[src/rtl/mem_ctrl_pkg.sv]
// Shared types and widths for the memory request controller and its response FIFO.
package mem_ctrl_pkg;

  localparam int DATA_W   = 32;
  localparam int ERRCNT_W = 16;

  typedef enum logic {INIT, RUN} state_t;

  typedef struct packed {
    logic [DATA_W-1:0] data;
    logic              err;
  } rsp_entry_t;

endpackage

[src/rtl/mem_req_ctrl_rsp_fifo.sv]
// Synchronous response FIFO; the head entry reads as zero while empty.
module rsp_fifo
  import mem_ctrl_pkg::*;
#(
  parameter int DEPTH = 4
) (
  input  logic                   clk,
  input  logic                   reset,
  input  logic                   push,
  input  logic                   pop,
  input  rsp_entry_t             wr_entry,
  output rsp_entry_t             rd_entry,
  output logic                   full,
  output logic                   empty,
  output logic [$clog2(DEPTH):0] count
);

  localparam int PTR_W = $clog2(DEPTH);

  logic [PTR_W-1:0] wr_ptr;
  logic [PTR_W-1:0] rd_ptr;
  rsp_entry_t       mem [DEPTH];
  logic             do_push;
  logic             do_pop;

  assign full     = (count == (PTR_W+1)'(DEPTH));
  assign empty    = (count == '0);
  assign do_push  = push && !full;
  assign do_pop   = pop && !empty;
  assign rd_entry = empty ? '0 : mem[rd_ptr];

  always_ff @(posedge clk or negedge reset) begin
    if (!reset) begin
      wr_ptr <= '0;
      rd_ptr <= '0;
      count  <= '0;
    end else begin
      if (do_push) wr_ptr <= wr_ptr + 1'b1;
      if (do_pop)  rd_ptr <= rd_ptr + 1'b1;
      case ({do_push, do_pop})
        2'b10:   count <= count + 1'b1;
        2'b01:   count <= count - 1'b1;
        default: count <= count;
      endcase
    end
  end

  always_ff @(posedge clk) begin
    if (do_push) mem[wr_ptr] <= wr_entry;
  end

endmodule

[src/rtl/mem_req_ctrl.sv]
// Request controller in front of the single-port RAM: range check, strobe generation,
// read-latency pipe into an in-order response FIFO, and RAM init sequencing.
module mem_req_ctrl
  import mem_ctrl_pkg::*;
#(
  parameter int ADDR_W      = 4,
  parameter int RSP_DEPTH   = 4,
  parameter int INIT_CYCLES = 2
) (
  input  logic                clk,
  input  logic                reset,
  input  logic                req_valid,
  output logic                req_ready,
  input  logic                req_write,
  input  logic [DATA_W-1:0]   req_addr,
  input  logic [DATA_W-1:0]   req_wdata,
  output logic                rsp_valid,
  input  logic                rsp_ready,
  output logic [DATA_W-1:0]   rsp_data,
  output logic                rsp_err,
  output logic                mem_reset,
  output logic                mem_read,
  output logic                mem_write,
  output logic [DATA_W-1:0]   mem_addr,
  output logic [DATA_W-1:0]   mem_wdata,
  input  logic [DATA_W-1:0]   mem_rdata,
  output logic                init_done,
  output logic [ERRCNT_W-1:0] err_count
);

  localparam int CNT_W    = $clog2(RSP_DEPTH) + 1;
  localparam int INIT_W   = $clog2(INIT_CYCLES + 1);
  localparam int ADDR_LIM = 2**ADDR_W;

  state_t                   state_q, state_d;
  logic [INIT_W-1:0]        init_cnt;
  logic signed [DATA_W-1:0] addr_s;
  logic                     in_range;
  logic                     accept;
  logic                     p_valid;
  logic                     p_err;
  logic [CNT_W-1:0]         fifo_count;
  logic [CNT_W:0]           occupancy;
  logic                     fifo_full;
  logic                     fifo_empty;
  rsp_entry_t               push_entry;
  rsp_entry_t               head_entry;
  logic [1:0]               err_inc;
  logic [ERRCNT_W:0]        err_sum;

  always_ff @(posedge clk or negedge reset) begin
    if (!reset) begin
      state_q  <= INIT;
      init_cnt <= '0;
    end else begin
      state_q <= state_d;
      if (state_q == INIT) init_cnt <= init_cnt + 1'b1;
    end
  end

  always_comb begin
    state_d = state_q;
    if (state_q == INIT && init_cnt == INIT_W'(INIT_CYCLES - 1)) state_d = RUN;
  end

  assign addr_s    = req_addr;
  assign in_range  = (addr_s >= 0) && (addr_s < ADDR_LIM);
  // Reads still in the pipe count against FIFO space, so an accepted read always has a slot.
  assign occupancy = {1'b0, fifo_count} + (CNT_W+1)'(p_valid);

  always_comb begin
    mem_reset = (state_q == INIT);
    init_done = (state_q == RUN);
    req_ready = (state_q == RUN) && !fifo_full && (occupancy < (CNT_W+1)'(RSP_DEPTH));
    accept    = req_valid && req_ready;
    mem_read  = 1'b0;
    mem_write = 1'b0;
    mem_addr  = '0;
    mem_wdata = '0;
    if (accept && in_range) begin
      mem_addr = req_addr;
      if (req_write) begin
        mem_write = 1'b1;
        mem_wdata = req_wdata;
      end else begin
        mem_read = 1'b1;
      end
    end
  end

  always_ff @(posedge clk or negedge reset) begin
    if (!reset) begin
      p_valid <= 1'b0;
      p_err   <= 1'b0;
    end else begin
      p_valid <= accept && !req_write;
      if (accept && !req_write) p_err <= !in_range;
    end
  end

  assign push_entry.data = p_err ? '0 : mem_rdata;
  assign push_entry.err  = p_err;

  rsp_fifo #(
    .DEPTH(RSP_DEPTH)
  ) u_rsp_fifo (
    .clk      (clk),
    .reset    (reset),
    .push     (p_valid),
    .pop      (rsp_valid && rsp_ready),
    .wr_entry (push_entry),
    .rd_entry (head_entry),
    .full     (fifo_full),
    .empty    (fifo_empty),
    .count    (fifo_count)
  );

  assign rsp_valid = !fifo_empty;
  assign rsp_data  = head_entry.data;
  assign rsp_err   = head_entry.err;

  // A rejected write and a rejected read leaving the pipe can land in the same cycle.
  assign err_inc = 2'(accept && req_write && !in_range) + 2'(p_valid && p_err);
  assign err_sum = {1'b0, err_count} + (ERRCNT_W+1)'(err_inc);

  always_ff @(posedge clk or negedge reset) begin
    if (!reset) err_count <= '0;
    else        err_count <= err_sum[ERRCNT_W] ? '1 : err_sum[ERRCNT_W-1:0];
  end

endmodule

[config.mk]
export PLATFORM = asap7
export DESIGN_NAME = mem_req_ctrl
export DESIGN_NICKNAME = d
export VERILOG_FILES = /design/src/rtl/mem_ctrl_pkg.sv /design/src/rtl/mem_req_ctrl_rsp_fifo.sv /design/src/rtl/mem_req_ctrl.sv
export SDC_FILE = /design/constraint.sdc
export NUM_CORES = 1
export LEC_CHECK = 0
export BUFFER_PORTS_ARGS = -buffer_cell BUFx2_ASAP7_75t_R
export CAP_MARGIN = 20
export CORE_ASPECT_RATIO = 1.2
export CORE_MARGIN = 1
export CORE_UTILIZATION = 55
export CORNER = BC
export CTS_CLUSTER_DIAMETER = 20
export DETAILED_ROUTE_END_ITERATION = 16
export GPL_TIMING_DRIVEN = 0
export PLACE_DENSITY = 0.81
export SLEW_MARGIN = 30
export SYNTH_ARGS = -nofsm -noshare
export SYNTH_HDL_FRONTEND = slang
export SYNTH_SLANG_ARGS = --single-unit
[constraint.sdc]
# times in ps, capacitances in fF
create_clock -name clk -period 410 [get_ports clk]
set_input_delay 123 -clock clk [delete_from_list [all_inputs] [get_ports clk]]
set_output_delay 123 -clock clk [all_outputs]
set_load 5 [all_outputs]
==> results.md <==
### Outcome
- run status: complete, no violations

### Final layout
- share of cells above drive strength 1: 42.8%
- final net count: 1,324
- Core Util, Final: 66.9%
- area overhead of the layout relative to synthesis: 20.2%
- ant diodes: 0
- post-route standard cell area excluding fillers: 147 µm²

### Routing
- first-pass iteration count of the detailed router: 4
- total length of routed M4 wires: 343 µm
- number of nets still failing antenna checks after routing: 0
- total via count after detailed routing: 9,618
- final routed DRC violation total: 0
- amount of wire on M3 after detailed routing: 1.41 mm
- post-detailed-routing wire length: 2.85 mm
- routed wire length per instance: 2.11 µm
- Detailed Route Iter0 Violations: 254
- detailed-routing wirelength on M2: 949 µm
- post-DR vias/cell: 7.11

### Global route
- GRT overflow: 0
- global routing usage summed across all routing layers: 12.0%
- vias in the first global route: 9,007
- maximum number of pins on one net before global-route repair: 29
- global-route wire length before repair: 4.41 mm

### Worst setup path
- category of the worst setup path capture point: output pin
- required time at the worst-slack endpoint: 287 ps
- Worst Reg2Reg Path Length in Cells: 12
- endpoint arrival time on the critical path: 278 ps
- kind of critical path: in2out
- Worst R2R Setup Slack: 81 ps
- crit path max fanout: 10
- Startpoint Class: primary input

### Min path
- WHS Path Cells: 1
- type of the tightest min-delay check: reg2reg

### Timing
- number of max-slew violations in the final report: 0
- unrepaired setup endpoints after global routing: false
- worst-margin pin slew: 103 ps
- worst slew margin relative to its limit: 67.9%
- total negative slack: 0 ps
- Setup Skew: 9.24 ps
- upper clock frequency limit: 2490 MHz
- time the final worst path needs with I/O delays and setup: 401 ps
- Fin Hold WS: 34.9 ps
- worst path setup slack after routing: 8.60 ps
- total of endpoints with negative setup slack in the final report: 0
- count of final hold-check violations: 0
- share of the clock period used by the worst path after layout: 97.9%

### Floorplanning
- chip height: 18.4 µm
- number of core rows: 60
- number of top-level pins: 220
- die outline area: 287 µm²
- Die Wd: 15.6 µm
- effective utilization at floorplan: 55.7%
- CORE AREA: 220 µm²

### Synth
- number of synthesis warnings: 1
- part of the Yosys area used for sequential elements: 40.0%
- Cell variety after synth: 37
- largest area contributor in the synthesized netlist: DFFHQNx1_ASAP7_75t_R
- share of flip-flops with an asynchronous set or reset: 17.5%
- number of synthesized register bits: 160
- portion of synthesized cell area occupied by the leading cell type: 31.4%
- dominant synthesized flop cell: DFFHQNx1_ASAP7_75t_R
- cell types occupying the most area after synthesis: DFFHQNx1_ASAP7_75t_R, DFFASRHQNx1_ASAP7_75t_R, NAND2x1_ASAP7_75t_R
- mapped cell area: 123 µm²
- Post-Synthesis Cells: 958
- syn avg cell area: 0.128 µm²

### Clocking
- H-tree levels: 4
- setup bufs post-CTS: 0
- worst-case clock buffer depth: 2
- number of clock sinks: 160
- clock insertion delay at the later pin of the skew report: 67 ps
- number of buffers created by CTS: 17
- root buffer selected by CTS: BUFx4_ASAP7_75t_R
- clock slew at reported path FFs: 12 ps
- cts hold-fix bufs: 0
- clock tree from TritonCTS: built

### Place
- worst slack, placed: 3.75 ps
- DP HPWL: 2.15 mm
- placement-stage cell area: 142 µm²
- routability cong.: 0.601
- number of I/O port buffers: 191

### Power
- power dissipated by switching net loads: 1.30 mW
- Max VDD drop: 0.00761 V
- sequential cell fraction of total power: 36.1%
- fraction of power consumed by the clock network: 16.0%
- power density over the cells: 22,700 nW/µm²
- switching fraction of total power: 38.8%
- share of power burned in combinational logic: 47.9%
- static leakage power: 91.8 nW
- internal power: 2.05 mW

### Flow run
- reported max-cap violation count: 0

worst paths after layout:
path	startpoint	endpoint
worst min-delay path	u_rsp_fifo.mem[3][29]$_DFFE_PP_	u_rsp_fifo.mem[3][29]$_DFFE_PP_
min in group asynchronous	reset	err_count[10]$_DFF_PN0_
worst max register to register	p_valid$_DFF_PN0_	err_count[7]$_DFF_PN0_
max in group asynchronous	reset	p_err$_DFFE_PN0P_
worst max-delay path	req_addr[15]	mem_wdata[6]
worst min register to register	u_rsp_fifo.mem[3][29]$_DFFE_PP_	u_rsp_fifo.mem[3][29]$_DFFE_PP_
repair_timing:
action / CTS / global route
endpoints found under the setup margin: 0 / 20
hold endpoints to repair: 0 / 0
resized for setup: 0 / 2
layout by cell type (no fill, tap or decap), types with 29 or more instances in the layout:
| master | instances |
|---|---|
| AND2x2_ASAP7_75t_R | 39 |
| AND3x1_ASAP7_75t_R | 69 |
| AND4x1_ASAP7_75t_R | 34 |
| AO21x2_ASAP7_75t_R | 29 |
| AOI21x1_ASAP7_75t_R | 67 |
| BUFx2_ASAP7_75t_R | 287 |
| DFFHQNx1_ASAP7_75t_R | 132 |
| INVx1_ASAP7_75t_R | 90 |
| NAND2x1_ASAP7_75t_R | 104 |
| OA211x2_ASAP7_75t_R | 66 |
| OA21x2_ASAP7_75t_R | 37 |
| OAI21x1_ASAP7_75t_R | 38 |
| OR3x1_ASAP7_75t_R | 40 |
flip-flops by register name (all words and copies together) (netlist names), 2 cells and up:
register,cells
err_count,16
init_cnt,2
u_rsp_fifo.count,3
u_rsp_fifo.mem,132
u_rsp_fifo.rd_ptr,2
u_rsp_fifo.wr_ptr,2
stage by stage:
step | total power, mW | instances
final | 3.35 | 1353
after floorplan | 2.51 | 1012
after CTS | 3.36 | 1353
after global routing | 3.45 | 1353
after detailed placement | 2.84 | 1323
after global placement | 2.82 | 1323
synthesized netlist by cell type (7+ instances only):
cell / instances
AND2x2_ASAP7_75t_R: 39
AND3x1_ASAP7_75t_R: 69
AND4x1_ASAP7_75t_R: 35
AO21x1_ASAP7_75t_R: 14
AO21x2_ASAP7_75t_R: 29
AOI21x1_ASAP7_75t_R: 67
BUFx2_ASAP7_75t_R: 93
BUFx3_ASAP7_75t_R: 8
DFFASRHQNx1_ASAP7_75t_R: 28
DFFHQNx1_ASAP7_75t_R: 132
INVx1_ASAP7_75t_R: 90
NAND2x1_ASAP7_75t_R: 104
NOR2x1_ASAP7_75t_R: 8
OA211x2_ASAP7_75t_R: 66
OA21x2_ASAP7_75t_R: 37
OAI21x1_ASAP7_75t_R: 38
OR2x2_ASAP7_75t_R: 7
OR3x1_ASAP7_75t_R: 40
OR4x1_ASAP7_75t_R: 13
XNOR2x2_ASAP7_75t_R: 14
power by group through the flow:
| stage | clock [mW] | combinational, mW | sequential (mW) |
|---|---|---|---|
| after floorplan | 0 | 1.29 | 1.21 |
| after global placement | 0 | 1.59 | 1.23 |
| after detailed placement | 0 | 1.61 | 1.23 |
| after CTS | 0.537 | 1.61 | 1.21 |
| after global routing | 0.556 | 1.67 | 1.22 |
| final | 0.536 | 1.61 | 1.21 |
cell families (layout without fill, tap and decap cells):
group                    count (synthesis)  in the layout  synth area share [%]
flip-flops                             160            160                  40.0
other                                    2             56                0.0713
XOR/XNOR                                15             15                  1.96
AND/OR/NAND/NOR                        325            325                  24.2
buffers and inverters                  199            420                  10.2
adder cells (fa/ha/maj)                  1              1                 0.166
AO/OA/AOI/OAI                          256            256                  23.4
cell type report:
| type | instances | area, µm² |
|---|---|---|
| clock inverters | 4 | 0.292 |
| inverters | 91 | 3.99 |
| fillers | 1242 | 73.0 |
| tie cells | 56 | 2.45 |
| multi-input cells | 597 | 61.1 |
| well taps | 120 | 3.50 |
| repair buffers | 191 | 13.9 |
| plain buffers | 108 | 8.49 |
| clock buffers | 26 | 4.68 |
| flip-flops and latches | 160 | 49.1 |
critical path: stages:
cell and delay [ps]:
BUFx2_ASAP7_75t_R 11, OR4x1_ASAP7_75t_R 31, NOR2x1_ASAP7_75t_R 14, AND4x2_ASAP7_75t_R 34
BUFx2_ASAP7_75t_R 25, AND2x2_ASAP7_75t_R 18, BUFx2_ASAP7_75t_R 19
metal layers:
layer	track usage, %	up-vias	part of all wire, %
M7	0	-	0
M6	0	0	0.035
M5	4.93	2	5.4
M4	3.89	192	12
M3	24.3	732	49
M2	25.8	4994	33
M1	-	3698	-
No activity file was read; power rests on OpenSTA's default activity.
